$ cat src/rtl/firefly_led_array.sv
// firefly_led_array: multi-channel breathing-LED PWM engine with manual override.
// Define FIREFLY_LED_GAMMA_EN for squared (gamma) brightness instead of linear duty.
module firefly_led_array #(
   parameter int CHANNELS   = 8,
   parameter int PWM_BITS   = 8,
   parameter int PRESCALE_W = 16
) (
   input  logic                clk,
   input  logic                reset_n,
   input  logic [CHANNELS-1:0] led_in,
   input  logic                led_we,
   output logic [CHANNELS-1:0] led_out,
   input  logic [31:0]         firefly_led_a,
   input  logic [31:0]         firefly_led_b,
   input  logic                firefly_led_req,
   output logic                firefly_led_busy
);
   localparam logic [1:0] S_IDLE = 2'd0;
   localparam logic [1:0] S_LOAD = 2'd1;
   localparam logic [1:0] S_RUN  = 2'd2;
   localparam logic [PWM_BITS-1:0] PWM_MAX = '1;
   localparam int STEP = (1 << PWM_BITS) / CHANNELS;

   logic [1:0]            r_state;
   logic [CHANNELS-1:0]   r_mask;
   logic [PRESCALE_W-1:0] r_div;
   logic [PRESCALE_W-1:0] r_pre;
   logic [PWM_BITS-1:0]   r_cnt;
   logic [PWM_BITS-1:0]   r_duty [CHANNELS];
   logic [CHANNELS-1:0]   r_up;
   logic                  r_manual;
   logic [CHANNELS-1:0]   r_manual_reg;
   logic [CHANNELS-1:0]   r_led;

   logic                  w_accept;
   logic                  w_period_end;
   logic                  w_step;
   logic [PWM_BITS-1:0]   w_level [CHANNELS];
   logic [CHANNELS-1:0]   w_on;
   logic                  w_unused;

   assign w_accept         = firefly_led_req & (r_state != S_LOAD);
   assign w_period_end     = (r_state == S_RUN) & (r_cnt == PWM_MAX);
   assign w_step           = w_period_end & (r_pre == r_div);
   assign firefly_led_busy = (r_state == S_LOAD);
   assign led_out          = r_led;
   assign w_unused         = ^{firefly_led_a, firefly_led_b};

   for (genvar g = 0; g < CHANNELS; g++) begin : g_ch
`ifdef FIREFLY_LED_GAMMA_EN
      logic [2*PWM_BITS-1:0] w_sq;
      assign w_sq       = {{PWM_BITS{1'b0}}, r_duty[g]} * {{PWM_BITS{1'b0}}, r_duty[g]};
      assign w_level[g] = PWM_BITS'(w_sq >> PWM_BITS);
`else
      assign w_level[g] = r_duty[g];
`endif
      assign w_on[g] = (r_cnt < w_level[g]);
   end

   always_ff @(posedge clk or negedge reset_n) begin
      if (!reset_n) begin
         r_state      <= S_IDLE;
         r_mask       <= '0;
         r_div        <= '0;
         r_pre        <= '0;
         r_cnt        <= '0;
         r_up         <= '1;
         r_manual     <= 1'b0;
         r_manual_reg <= '0;
         r_led        <= '0;
         for (int i = 0; i < CHANNELS; i++) r_duty[i] <= '0;
      end else begin
         r_state <= w_accept ? S_LOAD : ((r_state == S_LOAD || r_state == S_RUN) ? S_RUN : S_IDLE);
         r_led   <= r_manual ? r_manual_reg : (r_mask & w_on & {CHANNELS{r_state == S_RUN}});
         // a manual write in the same cycle as an accepted call keeps manual mode
         if (led_we) begin
            r_manual_reg <= led_in;
            r_manual     <= 1'b1;
         end else if (w_accept) begin
            r_manual <= 1'b0;
         end
         if (w_accept) begin
            r_mask <= firefly_led_a[CHANNELS-1:0];
            r_div  <= firefly_led_b[PRESCALE_W-1:0];
            r_pre  <= '0;
            r_cnt  <= '0;
            r_up   <= '1;
            for (int i = 0; i < CHANNELS; i++) r_duty[i] <= PWM_BITS'(i * STEP);
         end else if (r_state == S_RUN) begin
            r_cnt <= r_cnt + 1'b1;
            if (w_period_end) r_pre <= w_step ? '0 : r_pre + 1'b1;
            if (w_step) begin
               for (int i = 0; i < CHANNELS; i++) begin
                  if (r_up[i]) begin
                     if (r_duty[i] == PWM_MAX) begin
                        r_duty[i] <= r_duty[i] - 1'b1;
                        r_up[i]   <= 1'b0;
                     end else begin
                        r_duty[i] <= r_duty[i] + 1'b1;
                     end
                  end else if (r_duty[i] == '0) begin
                     r_duty[i] <= r_duty[i] + 1'b1;
                     r_up[i]   <= 1'b1;
                  end else begin
                     r_duty[i] <= r_duty[i] - 1'b1;
                  end
               end
            end
         end
      end
   end
endmodule
$ cat config.mk
export PLATFORM = asap7
export DESIGN_NAME = firefly_led_array
export DESIGN_NICKNAME = d
export VERILOG_FILES = /design/src/rtl/firefly_led_array.sv
export SDC_FILE = /design/constraint.sdc
export NUM_CORES = 1
export LEC_CHECK = 0
export ABC_CLOCK_PERIOD_IN_PS = 340
export BUFFER_PORTS_ARGS = -buffer_cell BUFx2_ASAP7_75t_R
export CAP_MARGIN = 20
export CORE_MARGIN = 2.5
export CORE_UTILIZATION = 48
export CORNER = BC
export CTS_BUF_LIST = BUFx2_ASAP7_75t_R
export CTS_CLUSTER_DIAMETER = 25
export DETAILED_ROUTE_END_ITERATION = 6
export PLACE_DENSITY_LB_ADDON = 0.2
export SYNTH_ARGS = -nofsm -noshare
export SYNTH_HDL_FRONTEND = slang
export SYNTH_SLANG_ARGS = --single-unit
$ cat constraint.sdc
# times in ps, capacitances in fF
create_clock -name clk -period 340 [get_ports clk]
set_input_delay 68 -clock clk [delete_from_list [all_inputs] [get_ports clk]]
set_output_delay 68 -clock clk [all_outputs]
set_load 2 [all_outputs]
After elaboration in Yosys (flattened, before gate mapping)
Index checks and enable logic that the tools add are counted.

Flip-flop bits (word level): 139. Input port bits: 76. Output and inout port bits: 9. Logic and storage cells: 141.

Add/subtract/negate cells: 18. Order comparisons: 8. Equality and inequality tests: 13. Multiplexer cells: 65. Bitwise gates (word level): 5. Reductions and logical operators: 15.

Operator list (count): two-way mux 8 bit (30); two-way mux 64 bit (3); adder 8 x 1 -> 8 bit, second input constant (9); == test 8 bit, second input constant (9); zero test 8 bit (8); < comparator 8 bit (8); two-way mux 16 bit (4); subtractor 8 x 1 -> 8 bit, second input constant (8); two-way mux 1 bit (26); adder 16 x 1 -> 16 bit, second input constant (1); bitwise AND 8 bit (2); == test 16 bit (1); nonzero test 2 bit (4); two-way mux 2 bit (2); AND reduction 2 bit (2); bitwise AND 1 bit (3); == test 2 x 1 -> 1 bit, second input constant (1); == test 2 bit, second input constant (1); != test 2 x 1 -> 1 bit, second input constant (1); logical OR 1 bit (1).

Longest topological paths before layout
Gate-level depths: netlist of the first run.

Word-level depth: 7. Gate-level depth with buffers: 10. Mapped depth without buffers: 7.

Worst setup path after synthesis of the first run
No wires, ideal clock.

Path kind: register to register. From: reg r_cnt[3]. To: reg r_pre[14]. Setup time: 14.6 ps. Data arrival time: 281.5 ps. Data required time: 325.4 ps. Setup slack: 43.9 ps. Cell stages (with the launch flop): 9. Buffers on the path: 1. Clock period less this slack: 296.1 ps. Cells stage by stage: DFFASRHQNx1 > BUFx6f > OR4x1 > OR5x1 > AO21x2 > OR5x2 > OR5x1 > XOR2x2 > AND2x4.

Word-level cells in the longest chain between the ends: 7. Elaborated cells on any way between the ends: 9. Classes of those cells: eq/ne: 1; mux: 4; bitwise: 2; reduce/logical: 2.

Ends and longest elaborated chain: start: declaration (RTL line 28) `logic [PWM_BITS-1:0] r_cnt;`; start signal: assignment (RTL line 90) `r_cnt <= r_cnt + 1'b1;`; == test 8 bit (*) (RTL line 43) `assign w_period_end = (r_state == S_RUN) & (r_cnt == PWM_MAX);`; bitwise AND 1 bit (*) (RTL line 43); bitwise AND 1 bit (RTL line 44) `assign w_step = w_period_end & (r_pre == r_div);`; two-way mux 16 bit (2 in a row) (RTL line 91) `if (w_period_end) r_pre <= w_step ? '0 : r_pre + 1'b1;`; two-way mux 16 bit (RTL line 89) `end else if (r_state == S_RUN) begin`; two-way mux 16 bit (RTL line 82) `if (w_accept) begin`; end signal: assignment (RTL line 91); end: declaration (RTL line 27) `logic [PRESCALE_W-1:0] r_pre;`.

Every way passes the cells marked *; elsewhere a longest branch is shown, timed or not. The select of a mux whose other input is x is not followed. A chain may end at the register's enable or synchronous reset.

Worst setup path after layout of the first run
Ends and elaborated chain as after synthesis.

==> results of run 1 <==
[metal layers]
layer  GRT usage (%)  vias to the layer above
M6                 0                        0
M5              1.36                        4
M2              17.4                     5867
M1                 -                     3835
M3              14.7                      543
M7                 0                        -
M4              2.44                       57
[placed cells by master, fill, tap and decap left out, drive strengths merged, types with 4 or more instances in the layout]
| master | n |
|---|---|
| DFFASRHQN | 139 |
| TIEHI | 139 |
| INV | 130 |
| AO21 | 110 |
| BUF | 88 |
| AND3 | 61 |
| NOR2 | 57 |
| AND2 | 48 |
| NAND2 | 46 |
| OR3 | 42 |
| XNOR2 | 40 |
| OA211 | 35 |
| OA21 | 35 |
| AND4 | 25 |
| OAI22 | 23 |
| OAI21 | 20 |
| MAJ | 19 |
| OR2 | 18 |
| OR4 | 17 |
| AO32 | 14 |
| XOR2 | 13 |
| AND5 | 12 |
| AOI21 | 11 |
| OA222 | 10 |
| OA22 | 10 |
| AOI22 | 9 |
| OR5 | 6 |
| AO22 | 5 |
| AO211 | 4 |
| AO221 | 4 |
[layout make-up]
class | count | area, um2
multi-input combinational | 707 | 76.4
sequential | 139 | 52.7
tie | 139 | 6.08
clock buffer | 18 | 1.31
fill | 1548 | 132
clock inverter | 14 | 1.95
inverter | 119 | 5.22
tap | 124 | 3.62
timing repair buffer | 70 | 5.89
[metrics by stage]
stage / area [um2] / setup WS, ps / total power [uW] / utilization [%] / instances
after floorplan: 147 / 43.9 / 697 / - / 1186
after global placement: 150 / 51.3 / 752 / 52.5 / 1297
after detailed placement: 150 / 50.3 / 754 / 52.5 / 1297
after CTS: 153 / 47.5 / 1120 / 53.6 / 1329
after global routing: 153 / 41.0 / 1150 / 53.6 / 1330
final: 153 / 45.1 / 1110 / 53.6 / 1330
[report_power, final]
part	internal, uW	total [uW]	switching (uW)
clock	105	373	268
sequential	461	496	34.4
combinational	111	244	133
total	677	1110	435
[Yosys cell counts (3+ instances only)]
cell type      n  share of area, %
AO211x2        4              0.66
OR4x1         16               1.2
AO21x1       109               6.8
AND5x1        12               1.0
BUFx2         78               4.0
OAI22x1       23               2.4
AOI21x1       11              0.91
OA22x2        10               1.0
MAJx2         19               1.8
AO22x1         5              0.47
AND3x1        60               3.7
XNOR2x2       40               4.6
AO221x1        4              0.41
OA211x2       35               2.9
XOR2x2        13               1.5
OR5x1          5              0.41
AND2x2        47               2.9
AO222x2        3              0.37
AO32x1        14               1.2
OR2x2         17               1.1
OA222x2       10               1.2
AOI22x1        9              0.93
OAI21x1       20               1.7
OR3x1         41               2.6
AND4x1        25               1.8
OA21x2        35               2.5
DFFASRHQNx1  139                37
NOR2x1        57               3.5
INVx1        119               3.7
NAND2x1       46               2.9
AO31x2         3              0.50
[cells by family (layout without fill, tap and decap cells)]
logic type      after synthesis  in the layout  synth area share [%]
simple gates                335            335                  21.9
compound gates              300            300                  24.6
buf+inv                     201            221                  8.10
flops                       139            139                  37.5
xor+xnor                     53             53                  6.05
fa+ha+maj                    19             19                  1.77
other cells                   1            139                0.0311
[path summary, 6_finish.rpt]
path	depth (start not counted)	end	startpoint
worst max-delay path	7	r_pre[14]	r_cnt[3]
worst min-delay path	2	r_div[5]	firefly_led_b[5]
worst max register to register	7	r_pre[14]	r_cnt[3]
worst min register to register	1	led_out[6]	r_manual_reg[6]
max in group asynchronous	3	r_up[6]	reset_n
min in group asynchronous	2	r_duty[41]	reset_n
==> summary.md, run 1 <==
| Metric | Value |
|---|---|
| Num ports | `85` |
| Die height | `22.1 um` |
| Top delay family on crit path | `simple AND/OR/NAND/NOR gates` |
| CTS Sinks | `139` |
| Root Buffer | `BUFx2` |
| Clk buf depth | `2` |
| Layout cell share with drive strength beyond 1 | `28.9%` |
| M4 wire len | `310 um` |
| Starting DRT DRC Count | `338` |
| Max-cap check violation count | `0` |
| Buffer and inverter count on the worst path | `0` |
| TritonCTS Buffers | `17` |
| Core ar. | `286 um2` |
| Outcome | `completed` |
| Die area | `489 um2` |
| RSZ-0062 raised after global routing | `false` |
| Worst slew pin tran | `95.0 ps` |
| Synthesis-to-finish area growth | `8.99%` |
| Seq cells post-synth | `139` |
| Critical path, cell by cell | `OR4x1 -> OR5x1 -> AO21x2 -> OR5x2 -> OR5x1 -> XOR2x2 -> AND2x4` |
| Number of buffers added for setup after CTS | `0` |
| CTS Hold Bufs | `0` |
| Setup slack, reg-to-reg | `45 ps` |
| Vias in the first global route | `8977` |
| Post-route ant nets | `0` |
| Vias/cell | `7.75` |
| Hold slack | `10.3 ps` |
| Fin nets | `1269` |
| Post-synthesis instance total | `1048` |
| Post-synth top flop | `DFFASRHQNx1` |
| Achievable Freq | `3.39 GHz` |
| Via Count | `10.3k` |
| Arrival time worst endpoint | `351 ps` |
| P per Cell Area | `7260 nW/um2` |
| Yosys warns | `1` |
| CTS H-tree depth | `4` |
| First-pass GRT wire length | `4670 um` |
| Clk slew on worst S/H paths | `36 ps` |
| Worst-Skew Late Latency | `66 ps` |
| Yosys cell types | `46` |
| DRC | `0` |
| Port-buffer cells | `44` |
| Post-DR wirelength/cell | `2.27 um` |
| Part of the Yosys area used for sequential elements | `37.5%` |
| Final Hold Viols | `0` |
| Final HPWL DP | `2080 um` |
| Max reg flops | `64` |
| Most used cell, CP | `OR5x1` |
| Crit end category | `register` |
| Die X | `22.1 um` |
| DRT Wirelength | `3020 um` |
| Startpoint types | `register` |
| Top reg by flops | `r_duty` |
| Avg Cell Area, Syn | `0.134 um2` |
| Final Skew | `7.86 ps` |
| WP data required | `396 ps` |
| Rows | `62` |
| Fin crit share | `86.7%` |
| WL M2 | `1170 um` |
| Synth Cell Area | `141 um2` |
| Critical-path maximum fanout | `7` |
| Slew margin rel. | `70.3%` |
| Biggest regs | `r_duty: 64 flops, r_div: 16 flops, r_pre: 16 flops` |
| GRT overflow | `0` |
| Slew Limit Fails | `0` |
| M3 wire len | `1490 um` |
| Initial Util | `49.2%` |
| Setup CP Type | `register to register` |
| TNS Setup | `0 ps` |
| N_diodes | `0` |
| Critical Path Max Stage Delay | `48 ps` |
| Leakage | `0.0851 uW` |
| Total track usage | `7.39%` |
| Largest net degree at the start of global routing | `52` |
| # resized after CTS | `0` |
| RePlAce Congestion | `0.553` |
| Tmin final | `295 ps` |
| Asr flop ratio synth | `100%` |
| Min-Delay Path Class | `input pin to register` |
| Worst path slowest cell | `OR5x2` |
| CTS tree | `done` |
| Peak VDD IR | `2960 uV` |
| Drt pass-1 iters | `6` |
| Final setup fails | `0` |
No activity file was read; power rests on OpenSTA's default activity.
==> inputs of run 2 (changes only) <==
ABC_AREA = 1   (was unset)
==> summary.md, run 2 <==
| Metric | Value |
|---|---|
| Drt pass-1 iters | `4` |
| Core ar. | `314 um2` |
| TNS Setup | `0 ps` |
| Synth area leaders | `DFFASRHQNx1, NOR2x1, NAND2x1` |
| Leakage | `0.0934 uW` |
| Initial Util | `49.1%` |
| N_diodes | `0` |
| Max-cap check violation count | `0` |
| Yosys cell types | `34` |
| Clk buf depth | `2` |
| Fin nets | `1434` |
| RSZ-0062 raised after global routing | `false` |
| Post-synthesis compound-gate area fraction | `20.6%` |
| Startpoint types | `register` |
| M2 GRT Util | `15.8%` |
| Achievable Freq | `3.60 GHz` |
| Vias/cell | `6.95` |
| Post-synth top flop | `DFFASRHQNx1` |
| Final Skew | `6.29 ps` |
| Final setup fails | `0` |
| Gr busiest metal | `M2` |
| Final Hold Viols | `0` |
| Largest family of logic cells by synthesized area | `simple AND/OR/NAND/NOR gates` |
| Port-buffer cells | `44` |
| Area of the multi-input gates | `91.0 um2` |
| Synth Cell Area | `154 um2` |
| Post-DR wirelength/cell | `2.02 um` |
| TritonCTS Buffers | `17` |
| Final HPWL DP | `2170 um` |
| Slew Limit Fails | `0` |
| Vias in the first global route | `9484` |
| Post-route ant nets | `0` |
| Reg area | `52.7 um2` |
| Adder-cell share of the synthesized area | `1.87%` |
| Fin crit share | `81.8%` |
| Num ports | `85` |
| Clk slew on worst S/H paths | `33 ps` |
| Die X | `22.9 um` |
| Top reg by flops | `r_duty` |
| Synthesis-to-finish area growth | `8.84%` |
| Synth area leader | `DFFASRHQNx1` |
| Via Count | `10.4k` |
| Worst-Skew Late Latency | `64 ps` |
| Worst hold start | `firefly_led_a[2]` |
| Arrival time worst endpoint | `327 ps` |
| First-pass GRT wire length | `4820 um` |
| Avg Cell Area, Syn | `0.129 um2` |
| Outcome | `completed` |
| Crit path launch | `r_pre[0]` |
| CTS tree | `done` |
| Commonest non-fill, non-tap cell in the layout | `NOR2x1` |
| Layout filler cell count | `1709` |
| DRT Wirelength | `3030 um` |
| DRC | `0` |
| Biggest regs | `r_duty: 64 flops, r_div: 16 flops, r_pre: 16 flops` |
| Part of the Yosys area used for sequential elements | `34.2%` |
| Seq cells post-synth | `139` |
| Synth top area share | `34.2%` |
| Inst Count DP | `1469` |
| Critical-path maximum fanout | `42` |
| Layout cell share with drive strength beyond 1 | `20.2%` |
| Post-synthesis instance total | `1190` |
| Die area | `525 um2` |
| Largest net degree at the start of global routing | `56` |
| Worst slew pin tran | `143 ps` |
| Worst path slowest cell | `DFFASRHQNx1` |
| M3 Use GR | `14.6%` |
| # resized after CTS | `0` |
| Starting DRT DRC Count | `223` |
| Die height | `22.9 um` |
| RePlAce Congestion | `0.542` |
| Max reg flops | `64` |
| Min-Delay Path Class | `input pin to register` |
| Commonest cells post-synth | `NOR2x1, NAND2x1, DFFASRHQNx1, INVx1, AO21x1` |
| CTS H-tree depth | `4` |
| P per Cell Area | `6610 nW/um2` |
| CTS Sinks | `139` |
| Most frequent cell after synthesis | `NOR2x1` |
| Total track usage | `7.01%` |
| Peak VDD IR | `2190 uV` |
| WP data required | `388 ps` |
| Power Total | `1110 uW` |
| CTS Hold Bufs | `0` |
| GRT overflow | `0` |
| Slew margin rel. | `55.3%` |
| Root Buffer | `BUFx2` |
| Critical path, cell by cell | `XOR2x2 -> NOR2x1 -> AND4x1 -> NAND2x1 -> OAI21x1 -> BUFx3 -> NAND2x1 -> AND2x2 -> NOR2x1` |
| Critical Path Max Stage Delay | `59 ps` |
| Asr flop ratio synth | `100%` |
| Post-synthesis simple-gate area fraction | `28.5%` |
| Yosys warns | `1` |
| Number of buffers added for setup after CTS | `0` |
| Rows | `65` |
| Tmin final | `278 ps` |
| Setup CP Type | `register to register` |
| XOR/XNOR Fraction of Synth Area | `8.02%` |
| M4 Resource Use GR | `2.00%` |
| Commonest cells after routing, fill and taps aside | `NOR2x1, NAND2x1, DFFASRHQNx1, TIEHIx1, INVx1` |
| Setup slack, reg-to-reg | `62 ps` |
| Crit end category | `register` |
| Worst r2r src | `r_pre[0]` |
| Non-Filler Instances | `1500` |
-- run 2: path summary, 6_finish.rpt --
check	depth (start not counted)	endpoint
setup / recovery	9	r_duty[50]
hold / removal	2	r_mask[2]
setup reg to reg	9	r_duty[50]
hold reg to reg	1	r_up[2]
max in group asynchronous	2	r_pre[3]
min in group asynchronous	1	r_duty[36]
-- run 2: logic make-up (layout without fill, tap and decap cells) --
family	after synthesis	in the layout
buffers and inverters	185	227
XOR/XNOR	77	77
AND/OR/NAND/NOR	473	473
AO/OA/AOI/OAI	293	293
flip-flops	139	139
adder cells (fa/ha/maj)	22	22
other	1	139
-- run 2: report_power, final --
part           switching [uW]  total [uW]  internal (uW)
registers                35.1         494            458
clock network             256         354           98.7
logic                     156         261            105
total                     447        1110            662
-- run 2: area by class of cell --
cell class,instances,share of cell area [%]
flip-flops and latches,139,31.4
inverters,129,3.42
well taps,130,2.26
clock buffers,18,0.783
tie cells,139,3.63
repair buffers,67,3.26
multi-input cells,865,54.3
clock inverters,13,0.939
-- run 2: metrics by stage --
stage                     area, um2  hold WS [ps]  setup slack (ps)  util (%)
after detailed placement        165          39.6              63.6      52.5
after global placement          165          39.7              64.9      52.5
final                           168          12.2              61.9      53.4
after CTS                       168          5.79              60.2      53.4
after floorplan                 160          38.3               105         -
after global routing            168          3.22              55.2      53.4
-- run 2: metal layers --
| layer | vias up | wire (um) |
|---|---|---|
| M7 | - | 0 |
| M6 | 0 | 0 |
| M5 | 0 | 58 |
| M4 | 47 | 247 |
| M3 | 432 | 1560 |
| M2 | 5898 | 1170 |
| M1 | 4047 | - |
-- run 2: worst max-delay path, delay by kind of cell, from the launching register on --
family / cells / cell delay, ps
AND/OR/NAND/NOR: 6 / 93
flip-flops: 1 / 59
buffers and inverters: 1 / 56
XOR/XNOR: 1 / 27
AO/OA/AOI/OAI: 1 / 16
